<file path="config.mk">
export PLATFORM = ihp-sg13g2
export DESIGN_NAME = tracker_edit_controller
export DESIGN_NICKNAME = d
export VERILOG_FILES = /design/src/rtl/tracker_edit_controller.sv
export SDC_FILE = /design/constraint.sdc
export NUM_CORES = 1
export LEC_CHECK = 0
export ABC_AREA = 1
export BUFFER_PORTS_ARGS = -buffer_cell sg13g2_buf_4
export CORE_MARGIN = 20
export CORE_UTILIZATION = 55
export CTS_CLUSTER_SIZE = 4
export DETAILED_ROUTE_END_ITERATION = 12
export GPL_ROUTABILITY_DRIVEN = 0
export PLACE_DENSITY = 0.77
export RECOVER_POWER = 50
export SETUP_SLACK_MARGIN = 0.5
export SLEW_MARGIN = 40
export SYNTH_ARGS = -nofsm -noshare
export SYNTH_HDL_FRONTEND = slang
export SYNTH_SLANG_ARGS = --single-unit
</file>
<file path="constraint.sdc">
create_clock -name clk -period 4.35 [get_ports clk]
set_clock_uncertainty 0.2 [all_clocks]
set_input_delay 0.2175 -clock clk [delete_from_list [all_inputs] [get_ports clk]]
set_output_delay 0.2175 -clock clk [all_outputs]
set_load 0.01 [all_outputs]
</file>
<file path="src/rtl/tracker_edit_controller.sv">
// Pattern-grid cursor and read-modify-write cell editor driven by held-key command codes.
// Each key class gets its own typematic repeat engine; edits run a fixed four-state RAM sequence.

module tracker_repeat #(
    parameter int          W      = 3,
    parameter logic [23:0] DELAY  = 24'd12_500_000,
    parameter logic [23:0] PERIOD = 24'd2_500_000
) (
    input  logic         clk,
    input  logic         Reset,
    input  logic [W-1:0] code_in,
    output logic         fire,
    output logic [W-1:0] code
);
    logic [W-1:0] prev;
    logic [23:0]  count;

    always_ff @(posedge clk) begin
        if (Reset) begin
            prev  <= '0;
            count <= '0;
            fire  <= 1'b0;
            code  <= '0;
        end else begin
            prev <= code_in;
            if (code_in == '0) begin
                count <= '0;
                fire  <= 1'b0;
            end else if (code_in != prev) begin
                // a change between two nonzero codes restarts the typematic delay
                fire  <= 1'b1;
                count <= DELAY - 24'd1;
                code  <= code_in;
            end else if (count == 24'd0) begin
                fire  <= 1'b1;
                count <= PERIOD - 24'd1;
            end else begin
                fire  <= 1'b0;
                count <= count - 24'd1;
            end
        end
    end
endmodule

module tracker_edit_controller #(
    parameter int          ROW_W         = 6,
    parameter int          COL_W         = 2,
    parameter int          DATA_W        = 8,
    parameter logic [23:0] REPEAT_DELAY  = 24'd12_500_000,
    parameter logic [23:0] REPEAT_PERIOD = 24'd2_500_000
) (
    input  logic                   clk,
    input  logic                   Reset,
    input  logic [2:0]             user_cursor,
    input  logic [1:0]             user_edit,
    output logic [ROW_W-1:0]       cursor_row,
    output logic [COL_W-1:0]       cursor_col,
    output logic [ROW_W+COL_W-1:0] mem_addr,
    output logic                   mem_rd_en,
    input  logic [DATA_W-1:0]      mem_rdata,
    output logic                   mem_wr_en,
    output logic [DATA_W-1:0]      mem_wdata,
    output logic                   busy,
    output logic                   edit_done
);
    typedef enum logic [1:0] {IDLE, RD, WAIT, WR} state_t;

    state_t      state, state_next;
    logic [2:0]  cursor_code_in;
    logic        cursor_fire, edit_fire;
    logic [2:0]  cursor_code;
    logic [1:0]  edit_code;
    logic [1:0]  op;

    assign cursor_code_in = (user_cursor > 3'd4) ? 3'd0 : user_cursor;

    tracker_repeat #(.W(3), .DELAY(REPEAT_DELAY), .PERIOD(REPEAT_PERIOD)) u_cursor_rep (
        .clk(clk), .Reset(Reset), .code_in(cursor_code_in), .fire(cursor_fire), .code(cursor_code)
    );

    tracker_repeat #(.W(2), .DELAY(REPEAT_DELAY), .PERIOD(REPEAT_PERIOD)) u_edit_rep (
        .clk(clk), .Reset(Reset), .code_in(user_edit), .fire(edit_fire), .code(edit_code)
    );

    always_ff @(posedge clk) begin
        if (Reset) state <= IDLE;
        else       state <= state_next;
    end

    always_comb begin
        state_next = state;
        case (state)
            IDLE:    if (edit_fire) state_next = RD;
            RD:      state_next = WAIT;
            WAIT:    state_next = WR;
            WR:      state_next = IDLE;
            default: state_next = IDLE;
        endcase
    end

    always_comb begin
        mem_rd_en = (state == RD);
        mem_wr_en = (state == WR);
        edit_done = (state == WR);
        busy      = (state != IDLE);
    end

    // Cursor moves only in IDLE, so mem_addr and the cursor agree for the whole edit.
    always_ff @(posedge clk) begin
        if (Reset) begin
            cursor_row <= '0;
            cursor_col <= '0;
            mem_addr   <= '0;
            op         <= 2'b00;
            mem_wdata  <= '0;
        end else begin
            if (state == IDLE) begin
                if (edit_fire) begin
                    mem_addr <= {cursor_row, cursor_col};
                    op       <= edit_code;
                end else if (cursor_fire) begin
                    case (cursor_code)
                        3'd1:    cursor_col <= cursor_col - COL_W'(1);
                        3'd2:    cursor_col <= cursor_col + COL_W'(1);
                        3'd3:    cursor_row <= cursor_row - ROW_W'(1);
                        3'd4:    cursor_row <= cursor_row + ROW_W'(1);
                        default: ;
                    endcase
                end
            end
            if (state == WAIT) begin
                case (op)
                    2'b01:   mem_wdata <= mem_rdata + DATA_W'(1);
                    2'b10:   mem_wdata <= mem_rdata - DATA_W'(1);
                    default: mem_wdata <= '0;
                endcase
            end
        end
    end
endmodule

</file>
# Word-level counts from Yosys, hierarchy flattened
# Cells that the tools add are included.
[classes]
n_addsub = 8
multipliers = 0
div = 0
order_cmp = 1
eq_ne = 12
shift = 0
n_mux = 14
bitwise = 3
reduce_logical = 19
[ops]
columns = ["op", "n"]
rows = [
  ["$mux W24", 4],
  ["$logic_not A24 Y1", 2],
  ["$sub A24 B1 Y24 const B", 2],
  ["$pmux W8 S2", 1],
  ["$pmux W6 S2", 1],
  ["$add A8 B1 Y8 const B", 1],
  ["$pmux W2 S4", 1],
  ["$reduce_and A4 Y1", 2],
  ["$reduce_or A4 Y1", 2],
  ["$sub A8 B1 Y8 const B", 1],
  ["$add A6 B1 Y6 const B", 1],
  ["$eq A2 B2 Y1 const B", 3],
  ["$eq A3 B2 Y1 const B", 2],
  ["$reduce_and A2 Y1", 3],
  ["$reduce_bool A2 Y1", 3],
  ["$reduce_or A3 Y1", 2],
  ["$sub A6 B1 Y6 const B", 1],
  ["$eq A2 B1 Y1 const B", 2],
  ["$logic_not A2 Y1", 2],
  ["$mux W1", 4],
  ["$pmux W2 S2", 1],
  ["$reduce_or A2 Y1", 2],
  ["$eq A3 B1 Y1 const B", 1],
  ["$eq A3 B3 Y1 const B", 1],
  ["10 further kinds", 12],
]
[word_totals]
reg_bits = 88
latchBits = 0
mem_bits_rw = 0
rom_bits = 0
out_inout_bits = 28
wordCells = 75
n_memories = 0

# Depth between registers and ports, before layout
# Gate-level depths: netlist of run 1.
[logic_depth]
ltp_word = 5
ltp_mapped = 16
mapped_depth_nobuf = 16

# Hierarchy
# From an unflattened synthesis of run 1, not the netlist that was laid out.
[unflattened]
hier_cells = 550
area_unflattened_um2 = 8228.3
[by_module_without_submodules]
columns = ["mod", "n_inst", "cells_each", "area_per_inst_um2", "seq_area_each_um2"]
rows = [
  ["tracker_edit_controller", 1, 216, 2990.1, 1371.7],
  ["tracker_repeat (u_cursor_rep)", 1, 173, 2714.3, 1518.7],
  ["tracker_repeat (u_edit_rep)", 1, 161, 2523.8, 1420.7],
]

# Least setup slack after synthesis of run 1
# Ideal clock, no wire load.
[synth_path]
kind = "reg-to-reg"
startpoint = "reg u_cursor_rep.count[0]"
endpoint = "reg u_cursor_rep.count[15]"
setup_time_ps = 126
arrival_ps = 1390
required_time_ps = 4024
setup_slack_ps = 2634
stages_incl_launch_ff = 15
period_less_slack_ps = 1716
path_cell_list = "dfrbpq_1 > nor2_2 > nand3_1 > nor2_2 > nand2b_2 > nor2_2 > nand2b_2 > nor2_2 > nand2_2 > nor3_2 > nand2_2 > nor2_2 > nand2_2 > nand2_1 > a21oi_1"
[synth_between]
elab_chain_len = 3
word_cells_on_any_way = 4
classes_between = "add/sub: 1; mux: 2; reduce/logical: 1"
[synth_lines]
columns = ["item", "line_no", "source"]
rows = [
  ["start, declared", "16", "logic [23:0] count;"],
  ["start signal, assigned", "32", "count <= DELAY - 24'd1;"],
  ["start signal, assigned", "36", "count <= PERIOD - 24'd1;"],
  ["start signal, assigned", "39", "count <= count - 24'd1;"],
  ["$sub A24 B1 Y24 or $logic_not A24 Y1 (tied branches)", "39, 34", ""],
  ["$mux W24 *", "34", "end else if (count == 24'd0) begin"],
  ["$mux W24 *", "29", "end else if (code_in != prev) begin"],
]
# Mark *: on every way between the ends. The rest lies on a longest branch, timed or not.
# A chain may end at the register's enable or synchronous reset.

# Final worst setup path of run 1
[layout_path]
startpoint = "reg u_cursor_rep.count[0]"
endpoint = "reg u_cursor_rep.count[5]"
[layout_between]
elab_chain_len = 2
word_cells_on_any_way = 3
classes_between = "add/sub: 1; reduce/logical: 2"
[layout_lines]
columns = ["item"]
rows = [
  ["parallel branches: the longest is 2 deep, another holds $sub A24 B1 Y24"],
]
# Parallel ways; which one is timed is not known.

==> impl_metrics.py, run 1 <==
metrics = {
    "clock_network": {
        "postCtsSetupRepairBufs": 0,
        "clk_pin_slew_ns": 0.03,
        "clk_latency_ns": 0.33,
        "clock_sinks": 88,
        "cts_tree": "done",
        "clockBufferDepth": 2,
        "cts-root-buf": "buf_4",
        "numCtsBuffers": 17,
        "htree_levels": 4,
    },
    "yosys": {
        "synthMuxAreaShare": 0,
        "yosysMostFrequentCell": "nand2_1",
        "synthFlopType": "dfrbpq_1",
        "synth_seq_area_share": 0.5411,
        "ys_seq_elements": 88,
        "synth_comb_area_leader": "simple AND/OR/NAND/NOR gates",
        "synthTopCellsByCount": "nand2_1, a21oi_1, dfrbpq_1",
        "synthCells": 523,
        "yosysWarningCount": 1,
        "yosys.area_share.simple": 0.2284,
        "synth_top_area_cell": "dfrbpq_1",
        "synth-compound-area-share": 0.1385,
        "syn_avg_cell_area_um2": 15.23,
        "synth_top_area_share": 0.5411,
        "synth.distinct_cells": 26,
        "syn_area_um2": 7967,
        "synth_xor_area_frac": 0.03826,
        "synthTopCellsByArea": "dfrbpq_1, a21oi_1, nand2_1",
    },
    "drt": {
        "drc": 0,
        "initialDrtViolationCount": 150,
        "wl_per_cell_um": 17.60,
        "vias": 3574,
        "antenna_left": 0,
        "routed_via_density": 5.172,
        "totalWireLength_um": 12160,
        "drt_first_pass_iters": 4,
    },
    "critical_path": {
        "cpMostUsedCell": "nor2_2",
        "cp_slowest_cell": "nor3_2",
        "crit_type": "flip-flop to flip-flop",
        "crit_buf_inv": 0,
        "critPathCaptureType": "flip-flop",
        "crit_path_max_incr_delay_ns": 0.22,
        "cp-start-kind": "flip-flop",
        "crit_required_ns": 4.36,
        "worstPathArrival_ns": 2.03,
        "path_cells": "nor2_2, nand3_1, nor2_2, nand2b_2, nor2_2, nand2b_2, nor2_2, nand2_2, nor3_2, nand2_2, nor2_2, nand2_2, nand2_2, a21oi_1",
        "critPathMaxFanout": 7,
        "path_delay_family": "simple AND/OR/NAND/NOR gates",
    },
    "grt": {
        "grt_overflow": 0,
        "grt_max_degree": 17,
        "grt_antenna_before_repair": 0,
        "grt_usage": 0.06875,
        "grt_pass1_vias": 3658,
        "grt_pass1_wl_um": 20990,
    },
    "floorplanning": {
        "std_cell_rows": 31,
        "coreArea_um2": 14060,
        "dieArea_um2": 25710,
        "die_w_um": 160.4,
        "num_tap_cells": 0,
        "pin_count": 43,
        "die_y_um": 160.4,
        "start_util": 0.5666,
    },
    "timing": {
        "fmax_ghz": 0.4947,
        "rsz0062_at_grt": "no",
        "min_period_over_period": 0.4647,
        "slew_viol_final": 0,
        "tightest_slew_ns": 0.3092,
        "drv_fanout": 1,
        "setup_viol": 0,
        "period_needed_ns": 2.021,
        "final_hold_viol_count": 0,
        "setup-tns-final_ns": 0,
        "slew_headroom": 0.8767,
    },
    "pwr": {
        "ir_drop_v": 0.001672,
        "p_leak_nw": 316.9,
        "powerDensity_nw_per_um2": 191.6,
        "finalPower_mw": 1.868,
    },
    "status": {
        "status": "finished, violations left",
        "violations": "fanout limit",
    },
    "min_path": {
        "min_path_type": "input port to flip-flop",
    },
    "cells_and_area": {
        "area_delta_synth_final_pct": 22.39,
        "antenna_cells": 0,
        "n_fill_cell": 685,
        "drive_above_1_share": 0.07670,
        "final_nets": 700,
        "final_cells": 691,
    },
    "placed_design": {
        "portBuffers": 42,
        "dp_cells": 655,
        "dp_hpwl_um": 9625,
    },
    "flow_run": {
        "drv_cap": 0,
    },
}
[routing by layer]
layer / up-vias / track usage / routed length (um)
Metal3: 50 / 0.1011 / 4999
Metal5: - / 0 / 3
Metal4: 2 / 0 / 179
Metal1: 1999 / - / -
Metal2: 1523 / 0.1840 / 6977
[registers in the layout, summed over array words and instances (netlist names), 2 cells and up]
signal              count
cursor_row              6
u_cursor_rep.count     24
mem_addr                8
op                      2
state                   2
u_cursor_rep.code       3
u_edit_rep.prev         2
mem_wdata               8
cursor_col              2
u_edit_rep.code         2
u_cursor_rep.prev       3
u_edit_rep.count       24
[timing repair]
| item | 4_1_cts | 5_1_grt |
|---|---|---|
| hold buffers | 11 | 0 |
| hold endpoints to repair | 13 | 0 |
| resized for setup | 0 | 0 |
[worst min-delay path, stage by stage]
cell	delay, ns
buf_4	0.06
nand2_1	0.06
nand3_1	0.09
nand3b_1	0.06
a21oi_1	0.05
[cell families (layout without fill, tap and decap cells)]
kind of cell           count (synthesis)  after routing
buffers and inverters                 73            154
AO/OA/AOI/OAI                        121            121
AND/OR/NAND/NOR                      219            219
XOR/XNOR                              21             21
other                                  1             88
flip-flops                            88             88
[cell type report]
type                       count  area [um2]  share of cell area
sequential                    88        4311              0.4421
multi-input combinational    361        3228              0.3310
timing repair buffer          69       811.0             0.08318
tie                           88       638.7             0.06550
clock buffer                  17       391.9             0.04019
inverter                      60       326.6             0.03349
clock inverter                 8       43.55            0.004466
[cell usage in the layout, fill, tap and decap left out, drive strengths merged]
master         n
or2            1
nor3          14
nand4          1
and2           3
dfrbpq        88
nand2        103
nor4           1
xnor2         15
nand3b         2
xor2           6
nand2b        14
nor2b          9
tiehi         88
nand3         16
and3           1
a21o           1
o21ai         28
buf           57
nor2          54
dlygate4sd3   11
a22oi          1
inv           68
a21oi         91
dlygate4sd2   18
[worst paths after layout]
path / from / endpoint / slack, ns / cells after the start
setup / recovery: u_cursor_rep.count[0] / u_cursor_rep.count[5] / 2.33 / 14
hold / removal: mem_rdata[5] / mem_wdata[6] / 0.04 / 5
setup reg to reg: u_cursor_rep.count[0] / u_cursor_rep.count[5] / 2.33 / 14
hold reg to reg: mem_addr[0] / mem_addr[0] / 0.08 / 2
[where the power goes]
part           switching [mW]  internal [mW]
Clock                   0.201          0.283
Sequential             0.0222           1.16
Combinational           0.122         0.0766
[metrics by stage]
stage,area (um2),utilization,worst slack (ns),hold slack (ns)
4_1_cts,9845,0.7001,2.334,0.03479
3_5_place_dp,9230,0.6564,2.332,0.08511
6_report,9751,0.6934,2.329,0.04414
3_3_place_gp,9230,0.6564,2.459,0.07709
2_1_floorplan,8598,-,2.634,0.06432
5_1_grt,9751,0.6934,2.103,0.05003
(Power assumes the default switching activity.)
==> run 2, diff against run 1 <==
--- a/config.mk
+++ b/config.mk
@@ -8,11 +8,11 @@
 export ABC_AREA = 1
 export BUFFER_PORTS_ARGS = -buffer_cell sg13g2_buf_4
 export CORE_MARGIN = 20
-export CORE_UTILIZATION = 55
+export CORE_UTILIZATION = 53
 export CTS_CLUSTER_SIZE = 4
 export DETAILED_ROUTE_END_ITERATION = 12
 export GPL_ROUTABILITY_DRIVEN = 0
-export PLACE_DENSITY = 0.77
+export PLACE_DENSITY = 0.78
 export RECOVER_POWER = 50
 export SETUP_SLACK_MARGIN = 0.5
 export SLEW_MARGIN = 40
==> constraint.sdc (replaced) <==
create_clock -name clk -period 1.7 [get_ports clk]
set_clock_uncertainty 0.2 [all_clocks]
set_input_delay 0.085 -clock clk [delete_from_list [all_inputs] [get_ports clk]]
set_output_delay 0.085 -clock clk [all_outputs]
set_load 0.01 [all_outputs]
==> run 2 against run 1 <==
Net effect:
- sequential share of layout area is 6.2 points lower
- sequential power grew to 2.6 times the previous value
- utilization is 10 points higher
- the run ends with hold timing, fanout limit, setup timing unresolved
- critical path type unchanged
- clock power grew to 2.7 times the previous value
==> impl_metrics.py, run 2 (synthesis gave the netlist of run 1 again) <==
metrics = {
    "cells_and_area": {
        "reg_top3": "u_cursor_rep.count (24), u_edit_rep.count (24)",
        "layout.core_utilization": 0.7942,
        "final_common_cell": "buf_1",
        "drive_above_1_share": 0.2325,
        "final_nets": 834,
        "final_cells": 830,
        "final_cell_mix": "buf_1, tiehi, dfrbpq_1",
        "antenna_cells": 0,
        "area_delta_synth_final_pct": 42.97,
    },
    "timing": {
        "drv_fanout": 1,
        "whs_ns": -0.06063,
        "min_period_over_period": 1.107,
        "rsz0062_at_grt": "yes",
        "worst_slack_ns": -0.1811,
        "setup-tns-final_ns": -2.856,
        "tightest_slew_ns": 0.2213,
        "fmax_ghz": 0.5316,
        "final_hold_viol_count": 3,
        "setup_viol": 30,
        "slew_viol_final": 0,
        "slew_headroom": 0.9117,
        "period_needed_ns": 1.881,
    },
    "clock_network": {
        "clk_pin_slew_ns": 0.04,
        "numCtsBuffers": 17,
        "clockBufferDepth": 2,
        "clock_sinks": 88,
        "cts_tree": "done",
        "clk_latency_ns": 0.34,
        "htree_levels": 4,
        "cts-root-buf": "buf_4",
        "hold_buffers": 13,
    },
    "critical_path": {
        "crit_type": "flip-flop to flip-flop",
        "worstPathArrival_ns": 1.90,
        "cp-start-kind": "flip-flop",
        "critPathCaptureType": "flip-flop",
        "critPathMaxFanout": 3,
        "cp_slowest_cell": "dfrbpq_2",
        "path_delay_family": "simple AND/OR/NAND/NOR gates",
        "crit_path_max_incr_delay_ns": 0.20,
        "path_cells": "nor2_2, nand2b_1, nor2_2, nand2_2, buf_1, buf_1, buf_1, buf_1, buf_1, buf_2, nor2_2, inv_2, nor2_2, inv_2, nor2_2, nand2b_1, nand2_1, a21oi_2",
        "crit_required_ns": 1.72,
        "crit_buf_inv": 8,
    },
    "drt": {
        "wl_per_cell_um": 21.62,
        "drt_first_pass_iters": 4,
        "vias": 4656,
        "initialDrtViolationCount": 329,
        "antenna_left": 0,
        "drc": 0,
        "routed_via_density": 5.610,
        "totalWireLength_um": 17940,
    },
    "pwr": {
        "p_leak_nw": 274.0,
        "finalPower_mw": 5.143,
        "powerDensity_nw_per_um2": 451.5,
        "ir_drop_v": 0.005939,
    },
    "floorplanning": {
        "start_util": 0.5555,
        "pin_count": 43,
        "die_y_um": 162.6,
        "std_cell_rows": 31,
        "die_w_um": 162.6,
        "num_tap_cells": 0,
        "coreArea_um2": 14340,
        "dieArea_um2": 26440,
    },
    "grt": {
        "grt_max_degree": 17,
        "grt_overflow": 0,
        "grt_pass1_wl_um": 23820,
        "grt_pass1_vias": 4025,
        "grt_antenna_before_repair": 0,
        "grt_usage": 0.07761,
    },
    "status": {
        "status": "finished, violations left",
        "violations": "hold timing, fanout limit, setup timing",
    },
    "flow_run": {
        "drv_cap": 0,
    },
    "placed_design": {
        "pre_cts_slack_ns": 0.02020,
        "portBuffers": 42,
        "dp_hpwl_um": 9758,
        "dp_cells": 680,
    },
    "min_path": {
        "min_path_type": "input port to flip-flop",
    },
}
[run 2: changes by cell type in the layout (fill, tap and decap cells not counted), sizes merged]
cell	change
buf	+136
dlygate4sd2	+3
[run 2: cell type report]
class | instances | area, um2
sequential | 88 | 4331
multi-input combinational | 361 | 3638
fill | 529 | 2952
timing repair buffer | 203 | 1932
tie | 88 | 638.7
clock buffer | 22 | 428.2
inverter | 60 | 379.2
clock inverter | 8 | 43.55
[run 2: per-stage QoR]
stage	instance area [um2]	hold WS, ns
after CTS	10730	-0.03036
after detailed placement	9493	0.07312
final	11390	-0.06063
after global routing	11390	-0.07112
after global placement	9493	0.07095
after floorplan	8680	-0.005842
[run 2: metal layers]
layer	wire, um	up-vias	GRT usage	share of wire
Metal1	-	2276	-	-
Metal5	2	-	0	0.00011
Metal4	1494	2	0	0.083
Metal3	6570	260	0.1121	0.37
Metal2	9875	2118	0.2102	0.55
[run 2: what timing repair did]
| action | CTS | global route |
|---|---|---|
| setup buffers | 49 | 58 |
| gates resized for setup | 51 | 76 |
| setup endpoints to repair | 52 | 69 |
| hold endpoints to repair | 38 | 4 |
| pin swaps | 16 | 34 |
[run 2: power breakdown]
group	internal, mW	switching, mW	total (mW)
Clock	0.757	0.566	1.32
Combinational	0.320	0.454	0.775
Sequential	2.98	0.0634	3.04
Total	4.06	1.08	5.14
[run 2: worst paths after layout]
path	start	to	slack, ns	cells past startpoint
worst max-delay path	u_edit_rep.count[1]	u_edit_rep.count[9]	-0.18	18
worst max register to register	u_edit_rep.count[1]	u_edit_rep.count[9]	-0.18	18
worst min register to register	mem_addr[1]	mem_addr[1]	0.08	2
worst min-delay path	Reset	u_edit_rep.prev[0]	-0.06	3
[run 2: worst register-to-register path, delay by kind of cell (launching register included)]
| kind | cells | stage delay (ns) |
|---|---|---|
| AND/OR/NAND/NOR | 9 | 0.79 |
| AO/OA/AOI/OAI | 1 | 0.07 |
| buffers and inverters | 8 | 0.50 |
| flip-flops | 1 | 0.20 |
==> run 3, diff against run 2 <==
--- a/config.mk
+++ b/config.mk
@@ -12,10 +12,12 @@
 export CTS_CLUSTER_SIZE = 4
 export DETAILED_ROUTE_END_ITERATION = 12
 export GPL_ROUTABILITY_DRIVEN = 0
-export PLACE_DENSITY = 0.78
+export PLACE_DENSITY = 0.77
 export RECOVER_POWER = 50
 export SETUP_SLACK_MARGIN = 0.5
+export SKIP_CTS_REPAIR_TIMING = 1
 export SLEW_MARGIN = 40
 export SYNTH_ARGS = -nofsm -noshare
 export SYNTH_HDL_FRONTEND = slang
+export SYNTH_HIERARCHICAL = 1
 export SYNTH_SLANG_ARGS = --single-unit
==> run 3 against run 2 <==
Net effect:
- the flow still finishes with violations (hold timing, fanout limit, setup timing)
- area after synthesis is 3.3% higher
- non-clock buffer count is 60 lower
- cell count is 4.1% lower
- highest routed layer is now Metal4
- power is 1.4% lower
- combinational power is 6.5% lower
- first-iteration DRC count is 51% lower
- sequential cell count stayed put
- largest cell class unchanged
- global-route usage is 1.2 points lower
- register-to-register slack better by 0.18 ns
==> impl_metrics.py, run 3 <==
metrics = {
    "clock_network": {
        "cts_tree": "done",
        "clockBufferDepth": 2,
        "numCtsBuffers": 17,
        "clock_sinks": 88,
        "htree_levels": 4,
        "clk_latency_ns": 0.33,
        "cts-root-buf": "buf_4",
        "clk_pin_slew_ns": 0.03,
    },
    "yosys": {
        "yosysMostFrequentCell": "nand2_1",
        "synthCells": 550,
        "synthTopCellsByArea": "dfrbpq_1, a21oi_1, nand2_1",
        "synth_top_area_share": 0.5239,
        "synthTopCellsByCount": "nand2_1, dfrbpq_1, a21oi_1",
        "yosysWarningCount": 5,
        "ys_seq_elements": 88,
        "synth_comb_area_leader": "simple AND/OR/NAND/NOR gates",
        "syn_avg_cell_area_um2": 14.96,
        "synth_xor_area_frac": 0.03881,
        "synth_seq_area_share": 0.5239,
        "syn_area_um2": 8228,
        "yosys.area_share.simple": 0.2254,
        "synth-compound-area-share": 0.1367,
        "synth_top_area_cell": "dfrbpq_1",
        "synthFlopType": "dfrbpq_1",
        "synth.distinct_cells": 33,
        "synthMuxAreaShare": 0,
    },
    "floorplanning": {
        "coreArea_um2": 15040,
        "std_cell_rows": 32,
        "die_y_um": 164.6,
        "dieArea_um2": 27090,
        "die_w_um": 164.6,
        "start_util": 0.5472,
        "pin_count": 43,
        "num_tap_cells": 0,
    },
    "status": {
        "violations": "hold timing, fanout limit, setup timing",
        "status": "finished, violations left",
    },
    "drt": {
        "routed_via_density": 5.157,
        "routed.top_layer": "Metal4",
        "wl_metal2_um": 8573,
        "antenna_left": 0,
        "vias": 4105,
        "totalWireLength_um": 14870,
        "drc": 0,
        "wl_metal3_um": 5810,
        "drt_first_pass_iters": 4,
        "dr_wl_metal4_um": 482,
        "initialDrtViolationCount": 162,
        "wl_per_cell_um": 18.68,
    },
    "placed_design": {
        "placed_area_um2": 9633,
        "portBuffers": 42,
        "dp_hpwl_um": 10010,
        "pre_cts_slack_ns": 0.09141,
    },
    "critical_path": {
        "worstPathArrival_ns": 1.70,
        "crit_type": "flip-flop to flip-flop",
        "cp-start-kind": "flip-flop",
        "crit_required_ns": 1.70,
        "critPathCaptureType": "flip-flop",
        "critPathMaxFanout": 6,
    },
    "pwr": {
        "switchingPower_mw": 1.020,
        "seqPwrFrac": 0.599,
        "pwr-share-clk": 0.258,
        "powerDensity_nw_per_um2": 460.3,
        "p_leak_nw": 320.7,
        "ir_drop_v": 0.005092,
        "pwr-share-comb": 0.143,
        "intPower_mw": 4.052,
        "switching_share": 0.2011,
    },
    "timing": {
        "rsz0062_at_grt": "yes",
        "tightest_slew_ns": 0.2536,
        "fmax_ghz": 0.5881,
        "slew_viol_final": 0,
        "worst_slack_ns": -0.0005025,
        "drv_fanout": 1,
        "period_needed_ns": 1.701,
        "min_period_over_period": 1.000,
        "final_hold_viol_count": 8,
        "whs_ns": -0.1445,
        "setup_viol": 1,
        "slew_headroom": 0.8988,
    },
    "grt": {
        "grt_pass1_vias": 3672,
        "grt_pass1_wl_um": 21100,
        "grt_max_degree": 17,
        "grt_antenna_before_repair": 0,
        "grt_usage": 0.06581,
        "grt_overflow": 0,
    },
    "cells_and_area": {
        "drive_above_1_share": 0.1972,
        "final_cell_area_um2": 11020,
        "final_cell_mix": "buf_1, tiehi, inv_1, dfrbpq_1, nand2_1",
        "antenna_cells": 0,
        "area_delta_synth_final_pct": 33.91,
        "layout.core_utilization": 0.7327,
        "final_nets": 798,
        "reg_top3": "u_cursor_rep/count (24), u_edit_rep/count (24)",
        "final_common_cell": "buf_1",
    },
    "flow_run": {
        "drv_cap": 0,
    },
    "min_path": {
        "min_path_type": "input port to flip-flop",
    },
}
run 3: metrics by stage:
step	setup TNS (ns)	cells	hold WS (ns)	total power, mW
3_3_place_gp	0	692	0.06699	3.619
4_1_cts	0	724	-0.2851	4.958
2_1_floorplan	0	635	-0.05867	3.461
6_report	-0.0005025	796	-0.1445	5.073
3_5_place_dp	0	692	0.07062	3.642
5_1_grt	-1.052	796	-0.1461	5.266
run 3: cell families (layout without fill, tap and decap cells):
kind of cell / after synthesis / after routing
compound gates: 121 / 121
flops: 88 / 88
simple gates: 220 / 220
buf+inv: 96 / 257
xor+xnor: 22 / 22
other cells: 3 / 88
run 3: final cells by class:
type	instances	area, um2
clock inverter	8	43.55
sequential	88	4326
tie	88	638.7
timing repair buffer	143	1461
multi-input combinational	363	3636
clock buffer	24	442.7
inverter	82	471.7
fill	677	4019
run 3: path summary, 6_finish.rpt:
path                            start                    to  slack (ns)  cells after the start
setup / recovery  u_edit_rep/count[0]  u_edit_rep/count[18]     -0.0005                     11
hold / removal                  Reset    u_edit_rep/prev[1]       -0.14                      2
setup reg to reg  u_edit_rep/count[0]  u_edit_rep/count[18]     -0.0005                     11
hold reg to reg              state[0]              state[0]        0.07                      1
run 3: power groups by stage:
stage	Sequential [mW]	Combinational [mW]	Clock (mW)
global route	3.05	0.802	1.42
detailed placement	3.07	0.576	0
global placement	3.06	0.558	0
CTS	3.04	0.579	1.34
finish	3.04	0.725	1.31
floorplan	3.06	0.403	0
run 3: critical path, stage by stage (launching register included):
cell and delay, ns:
dfrbpq_2 0.19, nor2_2 0.09, nand4_1 0.15, buf_2 0.12, nor3_2 0.12, nand4_1 0.17
buf_2 0.13, nor2_2 0.13, buf_2 0.12, nand2_2 0.06, nand2_2 0.04, a21oi_2 0.05
run 3: layer usage:
layer	vias up	GRT usage
Metal3	80	0.09898
Metal1	2230	-
Metal2	1795	0.1723
Metal4	0	0.0005098
Metal5	-	0
